## src/rtl/pwmdir_capture.sv

```systemverilog
// rtl/pwmdir_capture.sv - PWM/DIR receiver: signed duty and period counts per PWM cycle
// Optional input glitch filter: define PWMDIR_GLITCH_FILTER_EN.
module pwmdir_capture #(
  parameter int unsigned TIMEOUT    = 200000,
  parameter int unsigned FILTER_LEN = 3
) (
  input  logic        clk,
  input  logic        rst_n,
  input  logic        jointEnable,
  input  logic        PWM,
  input  logic        DIR,
  output logic [31:0] dutyCount,
  output logic [31:0] periodCount,
  output logic        valid,
  output logic        stale
);

  localparam logic [31:0] TO = 32'(TIMEOUT);

  if (FILTER_LEN < 1) begin : g_len_check
    $error("FILTER_LEN must be at least 1");
  end

  typedef enum logic [1:0] {IDLE, HIGH, LOW} state_t;
  state_t state, state_nxt;

  logic        pwm_p1, dir_p1;
  logic        pwm_lvl, dir_lvl, pwm_prev;
  logic        rise, fall, any_edge, to_hit, publish;
  logic [31:0] period_cnt, high_cnt, idle_cnt;

  function automatic logic [31:0] sat_inc(input logic [31:0] v);
    return (v == 32'hFFFF_FFFF) ? v : v + 32'd1;
  endfunction

  function automatic logic [31:0] apply_sign(input logic [31:0] mag, input logic pos);
    return pos ? mag : (~mag + 32'd1);
  endfunction

  always_ff @(posedge clk or negedge rst_n) begin
    if (!rst_n) begin
      pwm_p1 <= 1'b0;
      dir_p1 <= 1'b0;
    end else begin
      pwm_p1 <= PWM;
      dir_p1 <= DIR;
    end
  end

`ifdef PWMDIR_GLITCH_FILTER_EN
  // Level only moves after FILTER_LEN identical p1 samples; both edges see the same delay.
  logic [FILTER_LEN-1:0] pwm_hist, dir_hist;
  logic                  pwm_flt, dir_flt;

  always_ff @(posedge clk or negedge rst_n) begin
    if (!rst_n) begin
      pwm_hist <= '0;
      dir_hist <= '0;
      pwm_flt  <= 1'b0;
      dir_flt  <= 1'b0;
    end else begin
      pwm_hist <= FILTER_LEN'({pwm_hist, pwm_p1});
      dir_hist <= FILTER_LEN'({dir_hist, dir_p1});
      if (&pwm_hist)       pwm_flt <= 1'b1;
      else if (~|pwm_hist) pwm_flt <= 1'b0;
      if (&dir_hist)       dir_flt <= 1'b1;
      else if (~|dir_hist) dir_flt <= 1'b0;
    end
  end

  assign pwm_lvl = pwm_flt;
  assign dir_lvl = dir_flt;
`else
  logic pwm_p2, dir_p2;

  always_ff @(posedge clk or negedge rst_n) begin
    if (!rst_n) begin
      pwm_p2 <= 1'b0;
      dir_p2 <= 1'b0;
    end else begin
      pwm_p2 <= pwm_p1;
      dir_p2 <= dir_p1;
    end
  end

  assign pwm_lvl = pwm_p2;
  assign dir_lvl = dir_p2;
`endif

  assign rise     = pwm_lvl & ~pwm_prev;
  assign fall     = ~pwm_lvl & pwm_prev;
  assign any_edge = rise | fall;
  // An edge on the timeout cycle restarts the idle count, so it takes priority.
  assign to_hit   = ~any_edge && (idle_cnt == TO - 32'd1);

  always_ff @(posedge clk or negedge rst_n) begin
    if (!rst_n) state <= IDLE;
    else        state <= state_nxt;
  end

  always_comb begin
    state_nxt = state;
    publish   = 1'b0;
    case (state)
      IDLE: if (rise) state_nxt = HIGH;
      HIGH: if (fall) state_nxt = LOW;
      LOW: begin
        if (rise) begin
          state_nxt = HIGH;
          publish   = 1'b1;
        end
      end
      default: state_nxt = IDLE;
    endcase
    if (to_hit)       state_nxt = IDLE;
    if (!jointEnable) begin
      state_nxt = IDLE;
      publish   = 1'b0;
    end
  end

  always_ff @(posedge clk or negedge rst_n) begin
    if (!rst_n) begin
      pwm_prev    <= 1'b0;
      period_cnt  <= '0;
      high_cnt    <= '0;
      idle_cnt    <= '0;
      dutyCount   <= '0;
      periodCount <= '0;
      valid       <= 1'b0;
      stale       <= 1'b1;
    end else begin
      pwm_prev <= pwm_lvl;
      valid    <= 1'b0;
      if (!jointEnable) begin
        period_cnt  <= '0;
        high_cnt    <= '0;
        idle_cnt    <= '0;
        dutyCount   <= '0;
        periodCount <= '0;
        stale       <= 1'b1;
      end else begin
        if (any_edge)           idle_cnt <= '0;
        else if (idle_cnt < TO) idle_cnt <= idle_cnt + 32'd1;

        if (to_hit) begin
          valid       <= 1'b1;
          stale       <= 1'b1;
          period_cnt  <= '0;
          high_cnt    <= '0;
          dutyCount   <= pwm_lvl ? apply_sign(TO, dir_lvl) : 32'd0;
          periodCount <= pwm_lvl ? TO : 32'd0;
        end else if (publish) begin
          valid       <= 1'b1;
          stale       <= 1'b0;
          dutyCount   <= apply_sign(high_cnt, dir_lvl);
          periodCount <= period_cnt;
          period_cnt  <= 32'd1;
          high_cnt    <= 32'd1;
        end else begin
          case (state)
            IDLE: begin
              if (rise) begin
                period_cnt <= 32'd1;
                high_cnt   <= 32'd1;
              end
            end
            HIGH: begin
              period_cnt <= sat_inc(period_cnt);
              if (!fall) high_cnt <= sat_inc(high_cnt);
            end
            LOW:     period_cnt <= sat_inc(period_cnt);
            default: ;
          endcase
        end
      end
    end
  end

endmodule

```

## config.mk

```make
export PLATFORM = asap7
export DESIGN_NAME = pwmdir_capture
export DESIGN_NICKNAME = d
export VERILOG_FILES = /design/src/rtl/pwmdir_capture.sv
export SDC_FILE = /design/constraint.sdc
export NUM_CORES = 1
export LEC_CHECK = 0
export CAP_MARGIN = 0
export CELL_PAD_IN_SITES_DETAIL_PLACEMENT = 1
export CELL_PAD_IN_SITES_GLOBAL_PLACEMENT = 1
export CORE_UTILIZATION = 52
export CORNER = TC
export CTS_CLUSTER_DIAMETER = 50
export DETAILED_ROUTE_END_ITERATION = 10
export DONT_BUFFER_PORTS = 1
export PLACE_DENSITY = 0.85
export SLEW_MARGIN = 10
export SYNTH_ARGS = -nofsm -noshare
export SYNTH_HDL_FRONTEND = slang
export SYNTH_SLANG_ARGS = --single-unit
```

## constraint.sdc

```tcl
# times in ps, capacitances in fF
create_clock -name clk -period 520 [get_ports clk]
set_input_delay 52 -clock clk [delete_from_list [all_inputs] [get_ports clk]]
set_output_delay 52 -clock clk [all_outputs]
set_load 10 [all_outputs]
```

==> impl_metrics.py, run 1 <==
metrics = {
    "drt": {
        "top_layer": "M5",
        "dr_wl_m4_um": 320,
        "drt_pass1_iterations": 4,
        "vias": 10200,
        "drt_iter0_markers": 353,
        "m3_length_um": 1720,
        "ant_nets": 0,
        "wl_m2_um": 1120,
        "wl_per_cell_um": 2.56,
        "drc": 0,
        "via_per_inst": 8.14,
        "wl_um": 3210,
    },
    "critical_path": {
        "slowest_stage": "DFFASRHQNx1",
        "timing.rr.start": "high_cnt[0]",
        "critical_path_class": "reg -> reg",
        "cp_num_cells": 8,
        "crit_top_cell": "BUFx6f",
        "max_stage_delay_ps": 90,
        "path_cells": "OR5x1 -> OR4x1 -> OR3x1 -> OAI21x1 -> BUFx6f -> BUFx6f -> AOI22x1 -> OAI22x1",
        "crit_buf_inv": 2,
        "critPathMaxFanout": 11,
        "worstPathRequired_ps": 581,
        "crit_family": "simple AND/OR/NAND/NOR gates",
        "end_kind": "flip-flop",
        "critPathArrivalTime_ps": 509,
        "rrSetupSlack_ps": 72,
        "r2r_cells": 8,
        "r2r_end": "high_cnt[14]",
        "start_kind": "flip-flop",
    },
    "layout": {
        "layout_common_cells": "169 x DFFASRHQNx1, 169 x TIEHIx1, 127 x INVx1, 57 x OR3x1, 52 x OAI22x1",
        "multiInputGateArea_um2": 67.6,
        "areaGrowthSynthToFinish_pct": 9.83,
        "diodes": 0,
        "fillCellCount": 1850,
        "fin_area_um2": 158,
        "drive_gt1_share_pct": 19.9,
        "register_area_um2": 64.1,
        "nNetsFinal": 1125,
    },
    "floorplanning": {
        "num_rows": 61,
        "die_w_um": 18.6,
        "die_y_um": 18.6,
        "initial_core_util_pct": 52.5,
        "coreArea_um2": 273,
        "ios": 71,
        "dieArea_um2": 346,
    },
    "placement": {
        "place_area_um2": 150,
        "gp_congestion": 0.566,
        "hpwl_um": 2190,
        "numPortBuffers": 0,
    },
    "worst_hold_path": {
        "worstHoldEndpoint": "idle_cnt[8]",
        "min_path_type": "in -> reg",
        "whs_path_depth": 2,
        "hp-start": "jointEnable",
    },
    "yosys": {
        "yosysWarnings": 1,
        "synth_area_um2": 143,
        "yosysTopAreaCellShare_pct": 44.7,
        "syn_inst": 976,
        "yosysTopAreaCell": "DFFASRHQNx1",
        "yosysSeqAreaShare_pct": 44.7,
        "synth_comb_area_leader": "compound AO/OA/AOI/OAI gates",
        "synth_xor_area_share_pct": 3.80,
        "ys_top_cells_by_area": "DFFASRHQNx1 45%, OAI22x1 5.3%, INVx1 3.9%",
        "synth_compound_area_share_pct": 23.3,
        "synthSimpleGateAreaFrac_pct": 19.9,
        "synth_fa_ha_area_share_pct": 0.0915,
        "syn_area_per_cell_um2": 0.147,
        "synth-seq-cells": 169,
        "yosysUniqueCellTypes": 39,
    },
    "timing": {
        "setup-tns-final_ps": 0,
        "max_freq_ghz": 2.23,
        "slew_headroom_pct": 40.1,
        "setup_violations": 0,
        "min_period_ps": 448,
        "finalCritPeriodShare_pct": 86.2,
        "fin_skew_ps": 7.45,
        "rsz0062_at_grt": "false",
        "hold_ws_ps": 4.79,
        "hold_viol": 0,
        "slew_viol_final": 0,
        "worst_pin_slew_ps": 192,
    },
    "global_route": {
        "grt_max_degree": 170,
        "grt_pass1_wl_um": 4970,
        "track_usage_pct": 11.2,
        "grt_pass1_vias": 9279,
        "overflow": 0,
    },
    "clock_network": {
        "clock_sinks": 169,
        "clock_path_buffers": 2,
        "clkTransAtPathRegs_ps": 18,
        "cts_max_level": 4,
        "postCtsHoldBufs": 12,
        "cts_buffers": 17,
        "cts-root-buf": "BUFx4",
        "postCtsSetupBuffers": 0,
        "clkLatencyLatePin_ps": 87,
        "cts_tree": "built",
    },
    "outcome": {
        "outcome": "complete, no violations",
    },
    "power": {
        "total_power_uw": 646,
        "ir_worst_vdd_v": 0.00327,
        "cellPowerDensity_mw_per_mm2": 4100,
        "p_leak_uw": 0.108,
    },
    "run": {
        "drv_cap": 0,
    },
}
==> cells by family (layout without fill, tap and decap cells) <==
| group | after synthesis | count (layout) |
|---|---|---|
| AOI/OAI and AO/OA | 263 | 263 |
| buffers and inverters | 205 | 194 |
| other | 1 | 169 |
| DFF | 169 | 169 |
| xor gates and xnor gates | 34 | 34 |
| and+or+nand+nor | 303 | 303 |
| adders and majority gates | 1 | 1 |
==> state kept, by name (all words and copies together), names as in the netlist <==
| signal | flops |
|---|---|
| dir_lvl | 1 |
| pwm_p1 | 1 |
| periodCount | 32 |
| pwm_prev | 1 |
| valid | 1 |
| period_cnt | 32 |
| high_cnt | 32 |
| dir_p1 | 1 |
| dutyCount | 32 |
| state | 2 |
| idle_cnt | 32 |
| stale | 1 |
| pwm_lvl | 1 |
==> worst max path at each step <==
stage | start | slack, ps | to
floorplan | high_cnt[4] | 121 | high_cnt[7]
global placement | high_cnt[0] | 92 | high_cnt[27]
detailed placement | high_cnt[0] | 87 | high_cnt[27]
CTS | high_cnt[0] | 75 | high_cnt[14]
global route | high_cnt[0] | 60 | high_cnt[14]
finish | high_cnt[0] | 72 | high_cnt[14]
==> Yosys cell counts, drive strengths merged <==
master     number
AO32           32
OR5            10
AO221          15
AND5            9
AOI211          1
OR2            36
AO22           24
OAI22          52
MAJ             1
OR3            58
AOI221          4
OA211          14
XOR2            4
AND3           28
OA21           26
NAND3           5
AOI21          12
XNOR2          30
AO21           29
AO31            2
DFFASRHQN     169
TIEHI           1
OA31            1
NOR3            6
OR4            21
AND2           26
OAI21          19
AND4           24
NOR2           46
INV           127
AOI22          18
BUF            78
NAND2          34
OA22           14
==> routing by layer <==
metal,track usage [%],vias to the layer above
M7,0,-
M6,0,0
M5,1.77,0
M4,2.44,66
M3,24.5,656
M2,25.7,5901
M1,-,3588
==> through the flow <==
step           utilization, %  std cells  setup slack, ps
3_3_place_gp             55.0       1207             92.2
5_1_grt                  57.7       1255             59.6
4_1_cts                  57.3       1251             75.1
3_5_place_dp             55.0       1207             86.6
6_report                 57.7       1255             71.9
2_1_floorplan               -       1144              121
==> where the power goes <==
group          internal (uW)  leakage [uW]  switching, uW  total (uW)
combinational           33.8        0.0769           59.4        93.2
clock                    176       0.00741            156         332
sequential               216        0.0240           4.23         220
==> area by class of cell <==
| cell class | instances | area share [%] |
|---|---|---|
| clock buffer | 21 | 2.64 |
| clock inverter | 11 | 0.777 |
| inverter | 127 | 3.53 |
| multi-input combinational | 601 | 42.9 |
| sequential | 169 | 40.7 |
| tap | 122 | 2.26 |
| tie | 169 | 4.69 |
| timing repair buffer | 35 | 2.51 |
(Power assumes the default switching activity.)
==> run 2: changes to the inputs <==
--- a/config.mk
+++ b/config.mk
@@ -5,6 +5,7 @@
 export SDC_FILE = /design/constraint.sdc
 export NUM_CORES = 1
 export LEC_CHECK = 0
+export ABC_AREA = 1
 export CAP_MARGIN = 0
 export CELL_PAD_IN_SITES_DETAIL_PLACEMENT = 1
 export CELL_PAD_IN_SITES_GLOBAL_PLACEMENT = 1
==> run 2 against run 1 <==
Compared with the run above:
- die area up 15%
- combinational power increased by 49%
- fmax increased by 4.4%
- core utilization fell by 0.42 points
- critical path depth up 2
- cell count increased by 21%
- synthesized cell count increased by 24%
- sequential share of layout area fell by 5.5 points
==> impl_metrics.py, run 2 <==
metrics = {
    "yosys": {
        "ys_top_cells_by_area": "DFFASRHQNx1 38%, OAI21x1 12%, XOR2x2 6.2%",
        "yosysWarnings": 1,
        "synth.most_common_cell": "INVx1",
        "yosysTopAreaCell": "DFFASRHQNx1",
        "syn_area_per_cell_um2": 0.138,
        "synth-seq-cells": 169,
        "yosysTopAreaCellShare_pct": 38.4,
        "yosysSeqAreaShare_pct": 38.4,
        "ys.flop_type": "DFFASRHQNx1",
        "yosysUniqueCellTypes": 39,
        "netlist_top_cells_count": "172 x INVx1, 170 x OAI21x1, 169 x DFFASRHQNx1",
        "synthArstFlopShare_pct": 100,
        "synth_area_um2": 167,
        "syn_inst": 1210,
    },
    "drt": {
        "via_per_inst": 7.42,
        "drc": 0,
        "drt_iter0_markers": 261,
        "wl_um": 3530,
        "vias": 11300,
        "wl_per_cell_um": 2.32,
        "ant_nets": 0,
        "drt_pass1_iterations": 4,
    },
    "critical_path": {
        "path_cells": "INVx4 -> NAND2x2 -> NOR2x1 -> NAND2x2 -> INVx3 -> AOI21x1 -> NOR2x2 -> INVx2 -> BUFx3 -> OAI22x1",
        "start_kind": "flip-flop",
        "slowest_stage": "DFFASRHQNx1",
        "critPathArrivalTime_ps": 509,
        "crit_family": "buffers and inverters",
        "end_kind": "flip-flop",
        "max_stage_delay_ps": 84,
        "crit_top_cell": "NAND2x2",
        "worstPathRequired_ps": 599,
        "crit_buf_inv": 4,
        "critPathMaxFanout": 34,
        "critical_path_class": "reg -> reg",
    },
    "global_route": {
        "overflow": 0,
        "track_usage_pct": 11.1,
        "grt_max_degree": 170,
        "grt_pass1_vias": 10500,
        "grt_pass1_wl_um": 5570,
    },
    "clock_network": {
        "cts-root-buf": "BUFx4",
        "postCtsHoldBufs": 11,
        "clkTransAtPathRegs_ps": 19,
        "clkLatencyLatePin_ps": 89,
        "cts_max_level": 4,
        "clock_path_buffers": 2,
        "clock_sinks": 169,
        "cts_tree": "built",
        "postCtsSetupBuffers": 0,
        "cts_buffers": 17,
    },
    "timing": {
        "worst_pin_slew_ps": 187,
        "slew_headroom_pct": 41.6,
        "rsz0062_at_grt": "false",
        "finalCritPeriodShare_pct": 82.5,
        "setup_violations": 0,
        "setup-tns-final_ps": 0,
        "hold_viol": 0,
        "max_freq_ghz": 2.33,
        "slew_viol_final": 0,
        "fin_skew_ps": 6.87,
        "min_period_ps": 429,
        "setup_ws_ps": 90.7,
    },
    "layout": {
        "fin_util_pct": 57.3,
        "nNetsFinal": 1382,
        "final_common_cell": "INVx1",
        "layout_common_cells": "172 x INVx1, 170 x OAI21x1, 169 x DFFASRHQNx1, 169 x TIEHIx1, 112 x NAND2x1",
        "diodes": 0,
        "fillCellCount": 2255,
        "register_area_um2": 64.1,
        "fin_area_um2": 182,
        "multiInputGateArea_um2": 88.9,
        "areaGrowthSynthToFinish_pct": 9.24,
        "drive_gt1_share_pct": 17.3,
    },
    "power": {
        "cellPowerDensity_mw_per_mm2": 3860,
        "p_leak_uw": 0.135,
        "ir_worst_vdd_v": 0.00234,
    },
    "placement": {
        "hpwl_um": 2550,
        "pre_cts_ws_ps": 104,
        "place_area_um2": 174,
        "numPortBuffers": 0,
        "gp_congestion": 0.569,
    },
    "floorplanning": {
        "die_w_um": 19.9,
        "num_rows": 66,
        "coreArea_um2": 319,
        "ios": 71,
        "dieArea_um2": 397,
        "initial_core_util_pct": 52.4,
        "die_y_um": 19.9,
    },
    "worst_hold_path": {
        "min_path_type": "in -> async",
    },
    "run": {
        "drv_cap": 0,
    },
    "outcome": {
        "outcome": "complete, no violations",
    },
}
-- run 2: kinds of logic (layout without fill, tap and decap cells) --
| family | Yosys count | after routing | share of synthesized area, % |
|---|---|---|---|
| xor gates and xnor gates | 66 | 66 | 6.34 |
| buffers and inverters | 240 | 252 | 8.36 |
| and+or+nand+nor | 414 | 414 | 24.9 |
| DFF | 169 | 169 | 38.4 |
| AOI/OAI and AO/OA | 320 | 320 | 22.0 |
| other | 1 | 169 | 0.0262 |
-- run 2: layout make-up --
type	instances	share of cell area, %
Clock buffer	20	2.15
Clock inverter	12	1.16
Inverter	184	4.56
Multi-Input combinational cell	800	48.8
Sequential cell	169	35.1
Tap cell	132	2.11
Tie cell	169	4.05
Timing Repair Buffer	36	2.09
-- run 2: layer usage --
layer / GRT usage (%) / up-vias / wire, um
M1: - / 4105 / -
M2: 26.8 / 6518 / 1360
M3: 23.2 / 602 / 1800
M4: 2.10 / 62 / 316
M5: 1.70 / 0 / 53
M6: 0 / 0 / 0
M7: 0 / - / 0
-- run 2: final timing paths --
check,start,end,slack (ps),depth (start not counted)
min in group clk,PWM,pwm_p1,13,4
max in group asynchronous,rst_n,stale,327,6
hold reg to reg,dir_p1,dir_lvl,46,1
setup / recovery,state[1],dutyCount[13],91,10
setup reg to reg,state[1],dutyCount[13],91,10
hold / removal,rst_n,dir_p1,8,4
-- run 2: per-stage QoR --
step	power (uW)	std cells	hold slack (ps)
global route	723	1522	6.97
CTS	702	1518	7.99
global placement	355	1475	41.7
detailed placement	356	1475	41.7
floorplan	351	1378	25.3
finish	703	1522	7.99
-- run 2: worst min-delay path, stage by stage --
cell   delay [ps]
BUFx2          13
BUFx2          15
BUFx2          16
BUFx8          29
-- run 2: report_power, final --
part / total, uW / switching, uW / internal [uW]
clock network: 340 / 170 / 170
registers: 224 / 5.64 / 218
logic: 139 / 101 / 38.3
==> run 3: changes to the inputs <==
==> constraint.sdc (replaced) <==
# times in ps, capacitances in fF
create_clock -name clk -period 420 [get_ports clk]
set_input_delay 42 -clock clk [delete_from_list [all_inputs] [get_ports clk]]
set_output_delay 42 -clock clk [all_outputs]
set_load 10 [all_outputs]
==> run 3 against run 2 <==
Compared with the run above:
- wire length grew 0.11%
- power up 24%
- core utilization up 0.68 points
- clock-buffer cell count grew 2
- hold slack better by 14 ps
- sequential power increased by 24%
- non-clock buffer count grew 25
- via count increased by 0.42%
- largest power group unchanged
- highest routed layer unchanged
==> impl_metrics.py, run 3 (synthesis gave the netlist of run 2 again) <==
metrics = {
    "outcome": {
        "outcome": "complete, no violations",
    },
    "drt": {
        "drt_iter0_markers": 219,
        "vias": 11300,
        "drc": 0,
        "ant_nets": 0,
        "drt_pass1_iterations": 4,
        "wl_per_cell_um": 2.28,
        "wl_um": 3530,
        "via_per_inst": 7.33,
    },
    "critical_path": {
        "critical_path_class": "reg -> reg",
        "slowest_stage": "DFFASRHQNx1",
        "crit_family": "simple AND/OR/NAND/NOR gates",
        "start_kind": "flip-flop",
        "critPathArrivalTime_ps": 463,
        "max_stage_delay_ps": 80,
        "path_cells": "NOR2x2 -> NAND2x2 -> NOR2x2 -> NAND3x2 -> NOR2x2 -> AND2x4 -> AOI21x1 -> NAND2x2 -> OAI21x1",
        "worstPathRequired_ps": 484,
        "crit_buf_inv": 0,
        "crit_top_cell": "NOR2x2",
        "end_kind": "flip-flop",
        "critPathMaxFanout": 16,
    },
    "timing": {
        "min_period_ps": 399,
        "hold_viol": 0,
        "rsz0062_at_grt": "false",
        "finalCritPeriodShare_pct": 95.1,
        "slew_headroom_pct": 53.5,
        "max_freq_ghz": 2.50,
        "slew_viol_final": 0,
        "fin_skew_ps": 6.71,
        "worst_pin_slew_ps": 149,
        "setup_violations": 0,
        "setup-tns-final_ps": 0,
    },
    "placement": {
        "hpwl_um": 2600,
        "place_area_um2": 177,
        "numPortBuffers": 0,
        "gp_congestion": 0.581,
    },
    "floorplanning": {
        "die_w_um": 19.9,
        "dieArea_um2": 397,
        "coreArea_um2": 319,
        "num_rows": 66,
        "die_y_um": 19.9,
        "initial_core_util_pct": 52.4,
        "ios": 71,
    },
    "power": {
        "clock_power_share_pct": 48.0,
        "intPower_uw": 545,
        "switching_share_pct": 37.6,
        "p_leak_uw": 0.140,
        "power.net_switching_uw": 329,
        "ir_worst_vdd_v": 0.00281,
        "power_frac_seq_pct": 31.7,
        "pwr-share-comb_pct": 20.3,
        "cellPowerDensity_mw_per_mm2": 4730,
        "total_power_uw": 874,
    },
    "layout": {
        "fillCellCount": 2269,
        "final_common_cell": "INVx1",
        "layout_common_cells": "172 x INVx1, 170 x OAI21x1, 169 x DFFASRHQNx1, 169 x TIEHIx1, 112 x NAND2x1",
        "areaGrowthSynthToFinish_pct": 10.5,
        "nNetsFinal": 1407,
        "drive_gt1_share_pct": 18.8,
        "diodes": 0,
        "fin_area_um2": 185,
    },
    "clock_network": {
        "clkLatencyLatePin_ps": 87,
        "cts-root-buf": "BUFx4",
        "postCtsSetupBuffers": 0,
        "clock_path_buffers": 2,
        "clkTransAtPathRegs_ps": 20,
        "clock_sinks": 169,
        "cts_tree": "built",
        "cts_buffers": 17,
        "cts_max_level": 4,
    },
    "global_route": {
        "busiest_layer": "M2",
        "grtUsagem3_pct": 24.2,
        "grt_max_degree": 170,
        "grt_pass1_wl_um": 5630,
        "overflow": 0,
        "track_usage_pct": 11.2,
        "grt_pass1_vias": 10800,
        "globalRoutem4Util_pct": 1.81,
        "grtUsagem2_pct": 26.3,
    },
    "worst_hold_path": {
        "min_path_type": "in -> reg",
    },
    "run": {
        "drv_cap": 0,
    },
}
run 3: changes by cell type in the layout (fill, tap and decap cells not counted):
cell | before | now
INVx6 | 3 | 0
CKINVDCx5p33 | 3 | 0
BUFx3 | 20 | 36
INVx4 | 2 | 5
BUFx8 | 3 | 4
BUFx2 | 12 | 15
BUFx6f | 1 | 7
CKINVDCx6p67 | 1 | 2
BUFx10 | 17 | 18
run 3: timing repair:
item,in CTS,in global routing
hold buffers,11,5
endpoints found under the setup margin,0,0
hold endpoints to repair,216,16
run 3: layout make-up:
type,count,area [um^2],area share (%)
clock buffers,22,4.30,2.33
inverters,184,8.33,4.51
tie cells,169,7.39,4.00
multi-input cells,800,88.9,48.2
clock inverters,10,1.41,0.766
well taps,132,3.85,2.09
repair buffers,61,6.31,3.42
flip-flops and latches,169,64.1,34.7
run 3: power groups by stage:
stage	Sequential (uW)	Clock, uW	Combinational (uW)
2_1_floorplan	284	0	150
3_3_place_gp	284	0	159
3_5_place_dp	285	0	161
4_1_cts	277	424	174
5_1_grt	277	437	186
6_report	277	419	177
run 3: path summary, 6_finish.rpt:
kind	from	end	slack, ps	cells after the start
setup / recovery	period_cnt[0]	period_cnt[7]	21	9
hold / removal	PWM	pwm_p1	22	5
setup reg to reg	period_cnt[0]	period_cnt[7]	21	9
hold reg to reg	dir_p1	dir_lvl	47	1
max in group asynchronous	rst_n	stale	323	5
min in group asynchronous	rst_n	high_cnt[16]	24	5
run 3: routing by layer:
metal,wire length (um),part of all wire [%],up-vias
M7,0,0,-
M6,0,0,0
M5,57,1.6,0
M4,300,8.5,55
M3,1850,52,618
M2,1320,37,6507
M1,-,-,4154
run 3: worst reg2reg max path: stages, from the launching register on:
cell	delay [ps]
DFFASRHQNx1	80
NOR2x2	30
NAND2x2	29
NOR2x2	27
NAND3x2	29
NOR2x2	24
AND2x4	26
AOI21x1	42
NAND2x2	55
OAI21x1	35
run 3: metrics by stage:
| stage | utilization [%] | cells | setup WS [ps] | hold slack, ps |
|---|---|---|---|---|
| after global routing | 58.0 | 1547 | 4.12 | 15.9 |
| after floorplan | - | 1378 | 59.3 | 15.3 |
| after detailed placement | 55.5 | 1497 | 29.5 | 31.7 |
| after global placement | 55.5 | 1497 | 33.7 | 31.7 |
| final | 58.0 | 1547 | 20.6 | 22.1 |
| after CTS | 57.6 | 1540 | 24.0 | 1.56 |
